--- config.mk ---
export PLATFORM = ihp-sg13g2
export DESIGN_NAME = multicycle_control_unit
export DESIGN_NICKNAME = d
export VERILOG_FILES = /design/src/rtl/riscv_ctrl_pkg.sv /design/src/rtl/ctrl_output_decode.sv /design/src/rtl/multicycle_control_unit.sv
export SDC_FILE = /design/constraint.sdc
export NUM_CORES = 1
export LEC_CHECK = 0
export BUFFER_PORTS_ARGS = -buffer_cell sg13g2_buf_1
export CAP_MARGIN = 30
export CORE_ASPECT_RATIO = 0.6
export CORE_UTILIZATION = 48
export DETAILED_ROUTE_END_ITERATION = 7
export PLACE_DENSITY = 0.78
export SLEW_MARGIN = 40
export SYNTH_ARGS = -nofsm -noshare
export SYNTH_HDL_FRONTEND = slang
export SYNTH_SLANG_ARGS = --single-unit
--- constraint.sdc ---
create_clock -name clk -period 1.25 [get_ports clk]
set_clock_uncertainty 0.15 [all_clocks]
set_input_delay 0 -clock clk [delete_from_list [all_inputs] [get_ports clk]]
set_output_delay 0 -clock clk [all_outputs]
set_load 0.1 [all_outputs]
--- src/rtl/riscv_ctrl_pkg.sv ---
// riscv_ctrl_pkg
// Shared definitions for the multi-cycle RV32 control unit: the opcode
// constants it dispatches on, the 4-bit state encoding (also visible on
// the debug state port) and the encodings of the datapath select fields.
// Ports: none (package).

package riscv_ctrl_pkg;

  // Major opcodes (instr[6:0]) understood by the sequencer
  localparam logic [6:0] OP_RTYPE  = 7'b0110011;
  localparam logic [6:0] OP_ITYPE  = 7'b0010011;
  localparam logic [6:0] OP_LOAD   = 7'b0000011;
  localparam logic [6:0] OP_STORE  = 7'b0100011;
  localparam logic [6:0] OP_BRANCH = 7'b1100011;
  localparam logic [6:0] OP_JAL    = 7'b1101111;

  typedef enum logic [3:0] {
    ST_FETCH    = 4'd0,
    ST_DECODE   = 4'd1,
    ST_EXEC_R   = 4'd2,
    ST_EXEC_I   = 4'd3,
    ST_MEM_ADDR = 4'd4,
    ST_MEM_RD   = 4'd5,
    ST_MEM_WB   = 4'd6,
    ST_MEM_WR   = 4'd7,
    ST_ALU_WB   = 4'd8,
    ST_BRANCH   = 4'd9,
    ST_JAL      = 4'd10,
    ST_ILLEGAL  = 4'd11
  } state_t;

  // alu_op encodings
  localparam logic [1:0] ALU_ADD    = 2'b00;
  localparam logic [1:0] ALU_BRANCH = 2'b01;
  localparam logic [1:0] ALU_RFUNCT = 2'b10;
  localparam logic [1:0] ALU_IFUNCT = 2'b11;

  // mem_to_reg encodings
  localparam logic [1:0] WB_ALUOUT = 2'b00;
  localparam logic [1:0] WB_MDR    = 2'b01;
  localparam logic [1:0] WB_PC     = 2'b10;

  // alu_src_a encodings
  localparam logic [1:0] SRCA_PC     = 2'b00;
  localparam logic [1:0] SRCA_OLD_PC = 2'b01;
  localparam logic [1:0] SRCA_RS1    = 2'b10;

  // alu_src_b encodings
  localparam logic [1:0] SRCB_RS2  = 2'b00;
  localparam logic [1:0] SRCB_FOUR = 2'b01;
  localparam logic [1:0] SRCB_IMM  = 2'b10;

  // True for the last state of every instruction; leaving one of these
  // for FETCH is what retires an instruction.
  function automatic logic is_final_state(state_t s);
    return (s == ST_MEM_WB) || (s == ST_MEM_WR) || (s == ST_ALU_WB) ||
           (s == ST_BRANCH) || (s == ST_JAL);
  endfunction

endpackage

--- src/rtl/ctrl_output_decode.sv ---
// ctrl_output_decode
// Combinational map from the sequencer state to the datapath control lines.
// Purely Moore except that FETCH qualifies pc_write/ir_write with the
// memory handshake and BRANCH qualifies pc_write with the comparator.
// Ports:
//   state        in  4  current sequencer state
//   mem_ready    in  1  effective memory-ready (already forced high when
//                       the handshake is disabled)
//   branch_cond  in  1  branch comparator result
//   pc_write .. pc_src  out  control lines, see the top-level header

module ctrl_output_decode
  import riscv_ctrl_pkg::*;
(
  input  logic [3:0] state,
  input  logic       mem_ready,
  input  logic       branch_cond,
  output logic       pc_write,
  output logic       ir_write,
  output logic       i_or_d,
  output logic       mem_read,
  output logic       mem_write,
  output logic       reg_write,
  output logic [1:0] mem_to_reg,
  output logic [1:0] alu_src_a,
  output logic [1:0] alu_src_b,
  output logic [1:0] alu_op,
  output logic       pc_src
);

  // Everything defaults to 0 so each state only lists what it asserts;
  // ILLEGAL and the unused encodings therefore drive all enables low.
  always_comb begin
    pc_write   = 1'b0;
    ir_write   = 1'b0;
    i_or_d     = 1'b0;
    mem_read   = 1'b0;
    mem_write  = 1'b0;
    reg_write  = 1'b0;
    mem_to_reg = WB_ALUOUT;
    alu_src_a  = SRCA_PC;
    alu_src_b  = SRCB_RS2;
    alu_op     = ALU_ADD;
    pc_src     = 1'b0;
    case (state_t'(state))
      ST_FETCH: begin
        // PC+4 is computed while the instruction is read; PC and IR are
        // only loaded once the read actually completes.
        mem_read  = 1'b1;
        alu_src_a = SRCA_PC;
        alu_src_b = SRCB_FOUR;
        alu_op    = ALU_ADD;
        pc_write  = mem_ready;
        ir_write  = mem_ready;
      end
      ST_DECODE: begin
        // Speculatively form the branch/JAL target (old PC + imm) in ALUOut
        alu_src_a = SRCA_OLD_PC;
        alu_src_b = SRCB_IMM;
      end
      ST_EXEC_R: begin
        alu_src_a = SRCA_RS1;
        alu_src_b = SRCB_RS2;
        alu_op    = ALU_RFUNCT;
      end
      ST_EXEC_I: begin
        alu_src_a = SRCA_RS1;
        alu_src_b = SRCB_IMM;
        alu_op    = ALU_IFUNCT;
      end
      ST_MEM_ADDR: begin
        alu_src_a = SRCA_RS1;
        alu_src_b = SRCB_IMM;
        alu_op    = ALU_ADD;
      end
      ST_MEM_RD: begin
        mem_read = 1'b1;
        i_or_d   = 1'b1;
      end
      ST_MEM_WB: begin
        reg_write  = 1'b1;
        mem_to_reg = WB_MDR;
      end
      ST_MEM_WR: begin
        mem_write = 1'b1;
        i_or_d    = 1'b1;
      end
      ST_ALU_WB: begin
        reg_write  = 1'b1;
        mem_to_reg = WB_ALUOUT;
      end
      ST_BRANCH: begin
        alu_src_a = SRCA_RS1;
        alu_src_b = SRCB_RS2;
        alu_op    = ALU_BRANCH;
        pc_src    = 1'b1;
        pc_write  = branch_cond;
      end
      ST_JAL: begin
        // Link value is the already-incremented PC; target sits in ALUOut
        reg_write  = 1'b1;
        mem_to_reg = WB_PC;
        pc_write   = 1'b1;
        pc_src     = 1'b1;
      end
      default: ;
    endcase
  end

endmodule

--- src/rtl/multicycle_control_unit.sv ---
// multicycle_control_unit
// Multi-cycle RV32 control FSM. Sequences each instruction through fetch,
// decode, execute, memory and writeback, waits on the memory handshake,
// flags illegal opcodes (sticky until reset) and counts retired
// instructions.
// Parameters:
//   MEM_HS  1 = stall on mem_ready, 0 = single-cycle memory (mem_ready ignored)
//   CNT_W   width of the retired-instruction counter
// Ports:
//   clk, rst_n        clock, asynchronous active-low reset
//   opcode            instr[6:0] from the IR
//   branch_cond       comparator result for the current branch
//   mem_ready         memory access completes this cycle
//   pc_write, ir_write, i_or_d, mem_read, mem_write, reg_write,
//   mem_to_reg, alu_src_a, alu_src_b, alu_op, pc_src   datapath controls
//   illegal           sticky illegal-opcode flag
//   retired           completed-instruction count (wraps)
//   state             current state, for debug

module multicycle_control_unit
  import riscv_ctrl_pkg::*;
#(
  parameter bit MEM_HS = 1'b1,
  parameter int CNT_W  = 32
) (
  input  logic             clk,
  input  logic             rst_n,
  input  logic [6:0]       opcode,
  input  logic             branch_cond,
  input  logic             mem_ready,
  output logic             pc_write,
  output logic             ir_write,
  output logic             i_or_d,
  output logic             mem_read,
  output logic             mem_write,
  output logic             reg_write,
  output logic [1:0]       mem_to_reg,
  output logic [1:0]       alu_src_a,
  output logic [1:0]       alu_src_b,
  output logic [1:0]       alu_op,
  output logic             pc_src,
  output logic             illegal,
  output logic [CNT_W-1:0] retired,
  output logic [3:0]       state
);

  state_t           state_q;
  state_t           state_next;
  logic             illegal_q;
  logic [CNT_W-1:0] retired_q;
  logic             ready_eff;
  logic             dec_pc_write;
  logic             dec_ir_write;

  assign ready_eff = MEM_HS ? mem_ready : 1'b1;

  // Next-state logic; memory states hold until the access completes
  always_comb begin
    state_next = state_q;
    case (state_q)
      ST_FETCH:    if (ready_eff) state_next = ST_DECODE;
      ST_DECODE: begin
        case (opcode)
          OP_RTYPE:           state_next = ST_EXEC_R;
          OP_ITYPE:           state_next = ST_EXEC_I;
          OP_LOAD, OP_STORE:  state_next = ST_MEM_ADDR;
          OP_BRANCH:          state_next = ST_BRANCH;
          OP_JAL:             state_next = ST_JAL;
          default:            state_next = ST_ILLEGAL;
        endcase
      end
      ST_EXEC_R:   state_next = ST_ALU_WB;
      ST_EXEC_I:   state_next = ST_ALU_WB;
      ST_MEM_ADDR: state_next = (opcode == OP_STORE) ? ST_MEM_WR : ST_MEM_RD;
      ST_MEM_RD:   if (ready_eff) state_next = ST_MEM_WB;
      ST_MEM_WB:   state_next = ST_FETCH;
      ST_MEM_WR:   if (ready_eff) state_next = ST_FETCH;
      ST_ALU_WB:   state_next = ST_FETCH;
      ST_BRANCH:   state_next = ST_FETCH;
      ST_JAL:      state_next = ST_FETCH;
      ST_ILLEGAL:  state_next = ST_ILLEGAL;
      default:     state_next = ST_FETCH;
    endcase
  end

  // State register, sticky illegal flag and retire counter. The counter
  // only advances on the final transition, so an instruction abandoned by
  // reset is never counted.
  always_ff @(posedge clk or negedge rst_n) begin
    if (!rst_n) begin
      state_q   <= ST_FETCH;
      illegal_q <= 1'b0;
      retired_q <= '0;
    end else begin
      state_q <= state_next;
      if (state_next == ST_ILLEGAL) illegal_q <= 1'b1;
      if (state_next == ST_FETCH && is_final_state(state_q))
        retired_q <= retired_q + CNT_W'(1);
    end
  end

  ctrl_output_decode u_decode (
    .state       (state_q),
    .mem_ready   (ready_eff),
    .branch_cond (branch_cond),
    .pc_write    (dec_pc_write),
    .ir_write    (dec_ir_write),
    .i_or_d      (i_or_d),
    .mem_read    (mem_read),
    .mem_write   (mem_write),
    .reg_write   (reg_write),
    .mem_to_reg  (mem_to_reg),
    .alu_src_a   (alu_src_a),
    .alu_src_b   (alu_src_b),
    .alu_op      (alu_op),
    .pc_src      (pc_src)
  );

  // FETCH would otherwise load PC/IR on a ready memory while reset is held
  assign pc_write = dec_pc_write & rst_n;
  assign ir_write = dec_ir_write & rst_n;

  assign illegal = illegal_q;
  assign retired = retired_q;
  assign state   = state_q;

endmodule

==> results of run 1 <==
-- per-stage QoR --
stage               hold WS (ns)  std cells
finish                   0.01429        378
global route             0.03356        378
CTS                      0.01585        351
detailed placement        0.1254        327
global placement          0.1242        327
floorplan               -0.05299        217
-- per-layer routing --
metal / routed length (um) / track usage [%]
Metal5: 35 / 0
Metal4: 616 / 0
Metal3: 4239 / 13.44
Metal2: 5505 / 18.74
-- how the worst min path moves through the flow --
stage | startpoint | to | slack, ns | cells after the start
after global placement | illegal$_DFFE_PN0P_ | illegal$_DFFE_PN0P_ | 0.12 | 1
after detailed placement | illegal$_DFFE_PN0P_ | illegal$_DFFE_PN0P_ | 0.13 | 1
after CTS | opcode[2] | state[1]$_DFF_PN0_ | 0.02 | 5
final | opcode[2] | state[1]$_DFF_PN0_ | 0.01 | 5
after floorplan | rst_n | illegal$_DFFE_PN0P_ | -0.05 | 0
after global routing | opcode[3] | state[1]$_DFF_PN0_ | 0.03 | 5
-- worst max-delay path, delay by kind of cell, from the launching register on --
kind | cells | cell delay (ns)
AO/OA/AOI/OAI | 1 | 0.12
flip-flops | 1 | 0.21
AND/OR/NAND/NOR | 3 | 0.43
buffers and inverters | 2 | 0.22
XOR/XNOR | 1 | 0.14
-- cells in the final DEF (no fill, tap or decap), drive strengths merged, types with 3 or more instances in the layout --
cell type      n
nor4          12
nor3          10
dlygate4sd3    5
a21o           4
nand4          6
inv           18
nand2b         8
nand2         11
dfrbpq        37
buf          162
xnor2         16
o21ai          9
nand3         16
a21oi          6
nor2b          7
nor2          17
and2           4
xor2          17
or3            3
-- report_power, final --
group | internal, uW | switching [uW]
Clock | 289 | 279
Sequential | 1820 | 112
Combinational | 892 | 1710
-- flip-flops by register name, indices dropped and copies added, names as in the netlist --
register  flops
retired      32
illegal       1
state         4
-- final cells by class --
cell class	count	area [um2]
multi-input combinational	156	1876
sequential	37	1853
timing repair buffer	156	1713
fill	290	1595
clock buffer	11	145.2
inverter	15	81.65
clock inverter	3	16.33
-- timing repair --
action | CTS | global route
setup buffers | 6 | 30
hold buffers | 5 | 0
hold endpoints to repair | 6 | 0
gates resized for setup | 15 | 31
setup endpoints to repair | 25 | 35
pin swaps | 13 | 39
-- cell families after synthesis --
logic type | count (synthesis) | synth area share (%)
XOR/XNOR | 33 | 12.82
AO/OA/AOI/OAI | 21 | 5.679
buffers and inverters | 24 | 7.233
flip-flops | 37 | 48.50
AND/OR/NAND/NOR | 102 | 25.78
==> flow_summary_export.csv, run 1 <==
group,metric,value,unit
status,outcome,"complete, but fails checks",
status,violations,"negative setup slack",
detailed_routing,drt-initial-drc-count,176,
clocking,cts_buffer_depth,2,
sta,fin_tns_setup,-2.346,ns
setup_path,r2r-end,"retired[29]$_DFFE_PN0P_",
sta,fin_ws,-0.1449,ns
setup_path,arrival,1.35,ns
setup_path,crit-reg2reg-launch,"retired[3]$_DFFE_PN0P_",
synth,yosysTopAreaCell,"dfrbpq_1",
sta,fmax,0.7169,GHz
global_routing,grt_overflow_total,0,
synth,synth_most_common_cell,"dfrbpq_1",
power,power_density,898.1,nW/um2
clocking,clkTransAtPathRegs,0.05,ns
sta,drv_slew,0,
detailed_routing,routed_wl,10400,um
die,start_util,51.35,%
run,drv_cap,0,
setup_path,path_cells,"nand3_1 > nor2_1 > o21ai_1 > buf_4 > buf_1 > nor4_2 > xor2_1",
setup_path,startpoint,"retired[3]$_DFFE_PN0P_",
die,die_area,15390,um2
setup_path,reg2reg_depth,7,
synth,synth.area.top_cells,"dfrbpq_1 48%, xor2_1 6.6%, xnor2_1 6.2%, nand3_1 3.9%, nor2_1 3.3%",
finish,finalNetCount,386,
synth,synth.ff_latch_count,37,
clocking,clkLatencyLatePin,0.23,ns
setup_path,critPathMaxFanout,7,
power,p_leak,0.1508,uW
synth,synthDistinctLibCells,34,
placed_design,pre_cts_ws,-0.05936,ns
detailed_routing,ant_nets,0,
clocking,cts-root-buf,"buf_4",
placed_design,numPortBuffers,62,
sta,report.final.setup_viol,33,
setup_path,start_kind,"flip-flop",
global_routing,antenna_found_initial,0,
clocking,cts_buffers,9,
finish,post-route-cell-area,5685,um2
die,rows,17,
sta,hold_viol_final,0,
detailed_routing,vias,2208,
setup_path,max_stage_delay,0.21,ns
synth,synth_top_flop_cell,"dfrbpq_1",
synth,ys_seq_area_share,48.50,%
die,core,7279,um2
detailed_routing,drcViolationCount,0,
die,die_w,148.9,um
global_routing,grt_pass1_vias,2141,
global_routing,grt_usage,7.907,%
power,power,5106,uW
synth,synth_nets,228,
synth,syn_area,3738,um2
setup_path,cpMaxStageDelayCell,"dfrbpq_2",
synth,synth_top_area_share,48.50,%
sta,min_period_over_period,111.6,%
sta,grt_setup_unrepaired,"true",
placed_design,dp_hpwl,6889,um
setup_path,path_class,"reg2reg",
die,taps,0,
sta,layout_min_cycle_time,1.395,ns
die,io_pins,63,
global_routing,grt_pass1_wl,13800,um
global_routing,grt_max_degree,9,
clocking,cts_max_level,3,
power,ir_drop,8770,uV
sta,drv_fanout,0,
finish,finalCoreUtilization,78.09,%
setup_path,rrSetupSlack,-0.14,ns
clocking,clock_sinks,37,
clocking,cts_tree,"done",
finish,n_antenna_cell,0,
placed_design,routabilityCongestion,0.4759,
die,die_h,103.4,um
finish,drive_above_1_share,33.86,%
detailed_routing,dr.pass1.iters,4,
synth,yosysWarnings,1,
synth,netlist_top_cells_count,"37 x dfrbpq_1, 17 x nor2_1, 17 x xor2_1, 16 x nand3_1, 16 x xnor2_1",
setup_path,critPathRequiredTime,1.20,ns
synth,synth.avg_cell_area,17.22,um2
sta,worstMarginPinSlew,0.4443,ns
hold_path,hp-class,"in2reg",
finish,syn2layout_area_growth,52.09,%
synth,synth_cells,217,
setup_path,endpoint,"retired[29]$_DFFE_PN0P_",
setup_path,setup.worst_path.end_class,"flip-flop",
placed_design,postPlaceCellArea,4950,um2
detailed_routing,wl_per_cell,27.50,um
sta,relSlewSlack,82.28,%
detailed_routing,via_per_inst,5.841,
Note: power is estimated with default switching activity, not from simulation.
==> run 2, diff against run 1 <==
ABC_AREA = 1   (was unset)
CORE_ASPECT_RATIO = unset   (was 0.6)
CORE_UTILIZATION = 55   (was 48)
PLACE_DENSITY = 0.85   (was 0.78)
clock period = 1.65 ns   (was 1.25 ns; I/O delays follow)
==> run 2 against run 1 <==
Area after synthesis shrank 6.3%. Clock power shrank 23%. Final cell count shrank 4.8%. The run now ends clean. Routed wire length shrank 28%. Die area shrank 14%. Critical path depth grew 5. Critical path type unchanged. Hold slack gained 0.011 ns. First-iteration DRC count shrank 48%. Sequential power shrank 25%. Via count shrank 14%. Register-to-register slack gained 0.20 ns. Clock-buffer cell count grew 2.
==> flow_summary_export.csv, run 2 <==
group,metric,value,unit
power,swShare,42.74,%
power,power,3311,uW
setup_path,arrival,1.54,ns
synth,synth_top_area_share,51.74,%
power,ir_drop,30260,uV
finish,drive_above_1_share,15.56,%
power,power_density,698.6,nW/um2
die,core,5988,um2
setup_path,critPathRequiredTime,1.60,ns
clocking,cts_buffers,9,
power,power_frac_seq,43.6,%
finish,mostFrequentLayoutCell,"buf_1",
die,start_util,58.52,%
power,pwr-share-clk,13.2,%
power,power_frac_comb,43.2,%
finish,finalNetCount,366,
sta,grt_setup_unrepaired,"true",
status,outcome,"finished clean",
die,die_area,13180,um2
clocking,cts-root-buf,"buf_4",
clocking,cts_buffer_depth,2,
placed_design,numPortBuffers,62,
setup_path,critPathMaxFanout,5,
sta,fmax,0.6274,GHz
finish,syn2layout_area_growth,35.27,%
sta,drv_slew,0,
run,drv_cap,0,
die,io_pins,63,
synth,syn_area,3504,um2
setup_path,setup.worst_path.end_class,"flip-flop",
synth,synth_top_flop_cell,"dfrbpq_1",
clocking,cts_tree,"done",
synth,synth_nets,237,
sta,whs,0.02490,ns
placed_design,dp_hpwl,5487,um
synth,yosysTopAreaCell,"dfrbpq_1",
sta,drv_fanout,0,
power,p_leak,0.1055,uW
die,die_h,114.8,um
clocking,clock_sinks,37,
detailed_routing,drcViolationCount,0,
power,p_sw,1415,uW
synth,synth_cells,226,
synth,synth.area.top_cells,"dfrbpq_1 52%, nand2_1 7.5%, xnor2_1 7.5%, nand3_1 4.9%, inv_1 4.4%",
sta,min_period_over_period,96.59,%
clocking,clkTransAtPathRegs,0.04,ns
detailed_routing,vias,1898,
sta,worstMarginPinSlew,0.4547,ns
finish,layout_common_cells,"110 x buf_1, 30 x nand2_1, 29 x inv_1, 29 x dfrbpq_1, 19 x nand3_1",
sta,layout_min_cycle_time,1.594,ns
die,rows,20,
sta,relSlewSlack,81.86,%
die,die_w,114.8,um
synth,synthDistinctLibCells,26,
setup_path,start_kind,"flip-flop",
global_routing,grt_max_degree,9,
global_routing,grt_overflow_total,0,
synth,synth_most_common_cell,"dfrbpq_1",
clocking,clkLatencyLatePin,0.22,ns
detailed_routing,via_per_inst,5.272,
synth,synth.avg_cell_area,15.50,um2
synth,ys_seq_area_share,51.74,%
sta,hold_viol_final,0,
detailed_routing,dr.pass1.iters,4,
global_routing,grt_usage,7.489,%
detailed_routing,drt-initial-drc-count,92,
detailed_routing,wl_per_cell,20.68,um
synth,synth.ff_latch_count,37,
detailed_routing,routed_wl,7444,um
synth,yosysWarnings,1,
clocking,cts_max_level,3,
power,internal-power,1896,uW
detailed_routing,ant_nets,0,
global_routing,antenna_found_initial,0,
global_routing,grt_pass1_wl,10770,um
placed_design,routabilityCongestion,0.4915,
die,taps,0,
setup_path,path_class,"reg2reg",
synth,netlist_top_cells_count,"37 x dfrbpq_1, 36 x nand2_1, 28 x inv_1, 20 x nor2_1, 19 x nand3_1",
finish,n_antenna_cell,0,
sta,report.final.setup_viol,0,
finish,largest_reg_flops,32,
global_routing,grt_pass1_vias,1773,
hold_path,hp-class,"in2reg",
## run 2: cell count changes after synthesis, moves of 4 or more
cell / delta
nor4_1: -9
nand2_1: +25
xor2_1: -11
inv_1: +13
nand2b_1: -4
buf_4: -4
nand4_1: +4
## run 2: worst paths after layout
kind / startpoint / end / slack (ns) / depth (start not counted)
max in group asynchronous: rst_n / state[0]$_DFF_PN0_ / 0.64 / 4
min: opcode[2] / state[2]$_DFF_PN0_ / 0.02 / 5
min reg2reg: retired[26]$_DFFE_PN0P_ / retired[26]$_DFFE_PN0P_ / 0.14 / 1
min in group asynchronous: rst_n / retired[20]$_DFFE_PN0P_ / 0.30 / 2
max: state[3]$_DFF_PN0_ / retired[31]$_DFFE_PN0P_ / 0.06 / 12
max reg2reg: state[3]$_DFF_PN0_ / retired[31]$_DFFE_PN0P_ / 0.06 / 12
## run 2: worst max-delay path: stages, from the launching register on
cell	delay, ns
dfrbpq_2	0.22
inv_2	0.04
nor2_2	0.10
nand3_1	0.13
nand3_1	0.09
nand2_2	0.07
nor2b_2	0.07
nand3_1	0.13
nor2b_2	0.09
nand3_1	0.11
nor2b_1	0.10
nand3_1	0.12
nand2_2	0.06
## run 2: metrics by stage
step / cell area (um2) / utilization, % / setup WS, ns / TNS [ns] / cells
floorplan: 3544 / - / -0.6625 / -10.95 / 226
global placement: 4162 / 69.52 / 0.02335 / 0 / 311
detailed placement: 4162 / 69.52 / -0.05744 / -0.1771 / 311
CTS: 4482 / 74.85 / 0.0008525 / 0 / 336
global route: 4739 / 79.15 / -0.08011 / -0.2781 / 360
finish: 4739 / 79.15 / 0.05624 / 0 / 360
## run 2: logic make-up (layout without fill, tap and decap cells)
logic type             count (synthesis)  after routing  share of synthesized area, %
AND/OR/NAND/NOR                      117            117                         28.79
XOR/XNOR                              24             24                         9.943
buffers and inverters                 33            167                         5.489
flip-flops                            37             37                         51.74
AO/OA/AOI/OAI                         15             15                         4.038
## run 2: area by class of cell
type / instances / area (um2)
clock buffer: 13 / 159.7
inverter: 32 / 188.7
clock inverter: 3 / 16.33
multi-input combinational: 156 / 1598
fill: 265 / 1248
sequential: 37 / 1827
timing repair buffer: 119 / 948.9
## run 2: metal layers
metal / global-route usage, % / vias up / wire [um]
Metal1: - / 1025 / -
Metal4: 0 / 0 / 268
Metal5: 0 / - / 0
Metal3: 10.91 / 47 / 2927
Metal2: 20.18 / 826 / 4248
## run 2: timing repair
item / CTS / global route
pin swaps: 3 / 17
endpoints found under the setup margin: 6 / 12
endpoints found under the hold margin: 6 / 0
hold buffers: 7 / 0
setup buffers: 2 / 24
gates resized for setup: 1 / 20
## run 2: power groups by stage
| stage | registers [uW] | logic, uW | clock network, uW |
|---|---|---|---|
| finish | 1440 | 1430 | 437 |
| global route | 1450 | 1500 | 482 |
| CTS | 1440 | 1340 | 449 |
| detailed placement | 1460 | 1310 | 0 |
| global placement | 1450 | 1300 | 0 |
| floorplan | 1820 | 713 | 0 |
==> run 3, diff against run 2 <==
CORE_ASPECT_RATIO = 0.6   (was unset)
CORE_UTILIZATION = 47   (was 55)
PLACE_DENSITY = 0.77   (was 0.85)
clock period = 1.3 ns   (was 1.65 ns; I/O delays follow)
==> run 3 against run 2 <==
The flow now finishes with violations (negative setup slack). Via count grew 9.2%. Total power up 41%. Maximum frequency rose by 2.1%. Final area up 13%. Global-route usage up 0.36 points. Die area rose by 13%. Clock power grew 30%. Sequential share of layout area down 4.5 points. Critical endpoint is now retired[30]$_DFFE_PN0P_. Largest power group is now combinational logic. Highest routed layer unchanged.
==> flow_summary_export.csv, run 3 (same netlist as run 2, synthesis figures left out) <==
group,metric,value,unit
sta,report.final.setup_viol,32,
sta,min_period_over_period,120.1,%
die,io_pins,63,
finish,multiInputGateArea,1686,um2
placed_design,dp_hpwl,6529,um
finish,n_antenna_cell,0,
die,die_h,101.9,um
finish,largest_reg_flops,32,
sta,relSlewSlack,82.47,%
global_routing,grt_pass1_vias,2159,
detailed_routing,vias,2072,
clocking,clock_sinks,37,
sta,fmax,0.6406,GHz
sta,whs,0.02663,ns
detailed_routing,dr.pass1.iters,4,
clocking,cts_max_level,3,
clocking,cts_tree,"done",
finish,nFillCells,324,
clocking,cts_buffer_depth,2,
hold_path,hp-class,"in2reg",
detailed_routing,wl_per_cell,21.07,um
setup_path,crit-reg2reg-launch,"state[3]$_DFF_PN0_",
setup_path,endpoint,"retired[30]$_DFFE_PN0P_",
setup_path,reg2reg_depth,14,
finish,mostFrequentLayoutCell,"buf_1",
finish,finalNetCount,412,
placed_design,numPortBuffers,62,
setup_path,rrSetupSlack,-0.26,ns
global_routing,grt_usage,7.852,%
setup_path,startpoint,"state[3]$_DFF_PN0_",
setup_path,r2r-end,"retired[30]$_DFFE_PN0P_",
clocking,clkLatencyLatePin,0.23,ns
setup_path,critPathRequiredTime,1.26,ns
die,rows,17,
sta,drv_slew,0,
clocking,clkTransAtPathRegs,0.05,ns
die,die_w,146.5,um
sta,fin_ws,-0.2611,ns
detailed_routing,drcViolationCount,0,
global_routing,antenna_found_initial,0,
placed_design,routabilityCongestion,0.5025,
placed_design,postPlaceCellArea,4619,um2
global_routing,grt_pass1_wl,13550,um
global_routing,grt_max_degree,9,
sta,grt_setup_unrepaired,"true",
detailed_routing,drt-initial-drc-count,125,
detailed_routing,routed_wl,8555,um
status,violations,"negative setup slack",
sta,drv_fanout,0,
sta,hold_viol_final,0,
finish,syn2layout_area_growth,52.77,%
power,p_leak,0.1489,uW
die,taps,0,
setup_path,arrival,1.52,ns
setup_path,path_class,"reg2reg",
setup_path,setup.worst_path.end_class,"flip-flop",
finish,post-route-cell-area,5352,um2
setup_path,critPathMaxFanout,5,
detailed_routing,via_per_inst,5.103,
global_routing,grt_overflow_total,0,
die,start_util,49.17,%
finish,finalCoreUtilization,75.12,%
power,ir_drop,20380,uV
clocking,cts_buffers,9,
die,core,7125,um2
status,outcome,"complete, but fails checks",
finish,drive_above_1_share,26.85,%
power,power,4664,uW
sta,layout_min_cycle_time,1.561,ns
finish,layout_common_cells,"131 x buf_1, 30 x dfrbpq_1, 25 x inv_1",
finish,regArea,1825,um2
clocking,cts-root-buf,"buf_4",
power,power_density,871.3,nW/um2
run,drv_cap,0,
sta,worstMarginPinSlew,0.4395,ns
placed_design,pre_cts_ws,-0.3195,ns
setup_path,start_kind,"flip-flop",
die,die_area,14920,um2
detailed_routing,ant_nets,0,
[run 3: cell count changes in the layout (fill, tap and decap cells not counted), moves of 3 or more]
cell | previous run | this run
nor2_2 | 6 | 16
buf_1 | 110 | 131
buf_8 | 0 | 10
inv_1 | 29 | 25
nand2_1 | 30 | 21
nor2_1 | 16 | 6
nand2_2 | 7 | 16
inv_4 | 1 | 4
buf_2 | 4 | 21
[run 3: repair_timing]
item | in CTS | in global routing
endpoints found under the setup margin | 35 | 44
pin swaps | 8 | 15
endpoints found under the hold margin | 5 | 0
gates resized for setup | 30 | 36
setup buffers | 14 | 22
hold buffers | 5 | 0
[run 3: power breakdown]
part | switching (uW) | internal [uW] | total [uW]
combinational | 1590 | 689 | 2280
sequential | 76.4 | 1740 | 1820
clock | 272 | 295 | 567
[run 3: worst max-delay path, stage by stage (launching register included)]
cell and delay (ns):
dfrbpq_2 0.22, buf_1 0.11, nor2_2 0.05, nand3_1 0.07
nor2_2 0.04, a21oi_2 0.08, nand2_2 0.07, nor2b_2 0.06
nand3_1 0.13, nor2b_2 0.10, nand4_1 0.11, buf_4 0.12
nor2_2 0.05, nor2_2 0.04, nor2_2 0.05
[run 3: routing by layer]
metal   wire [um]  global-route usage [%]  up-vias
Metal1          -                       -     1114
Metal2       4706                   19.46      917
Metal3       3701                   12.67       41
Metal4        148                  0.1237        0
Metal5          0                       0        -
[run 3: worst min-delay path by stage]
stage                     startpoint                   to  slack (ns)  cells past startpoint
after floorplan                rst_n  illegal$_DFFE_PN0P_       -0.05                      0
after detailed placement   opcode[4]   state[1]$_DFF_PN0_        0.12                      3
final                      opcode[2]   state[2]$_DFF_PN0_        0.03                      6
after global placement     opcode[4]   state[1]$_DFF_PN0_        0.12                      3
after global routing       opcode[6]   state[0]$_DFF_PN0_        0.03                      5
after CTS                  opcode[2]   state[2]$_DFF_PN0_       -0.07                      5
[run 3: cell type report]
cell class / instances / area share, %
clock buffer: 13 / 2.983
clock inverter: 3 / 0.3051
inverter: 32 / 3.864
multi-input combinational: 156 / 31.49
sequential: 37 / 34.10
timing repair buffer: 165 / 27.25
[run 3: through the flow]
step                      std cells  TNS (ns)
after floorplan                 226    -24.50
after global placement          361    -3.689
after detailed placement        361    -5.064
after CTS                       394    -4.421
after global routing            406    -8.572
final                           406    -4.604
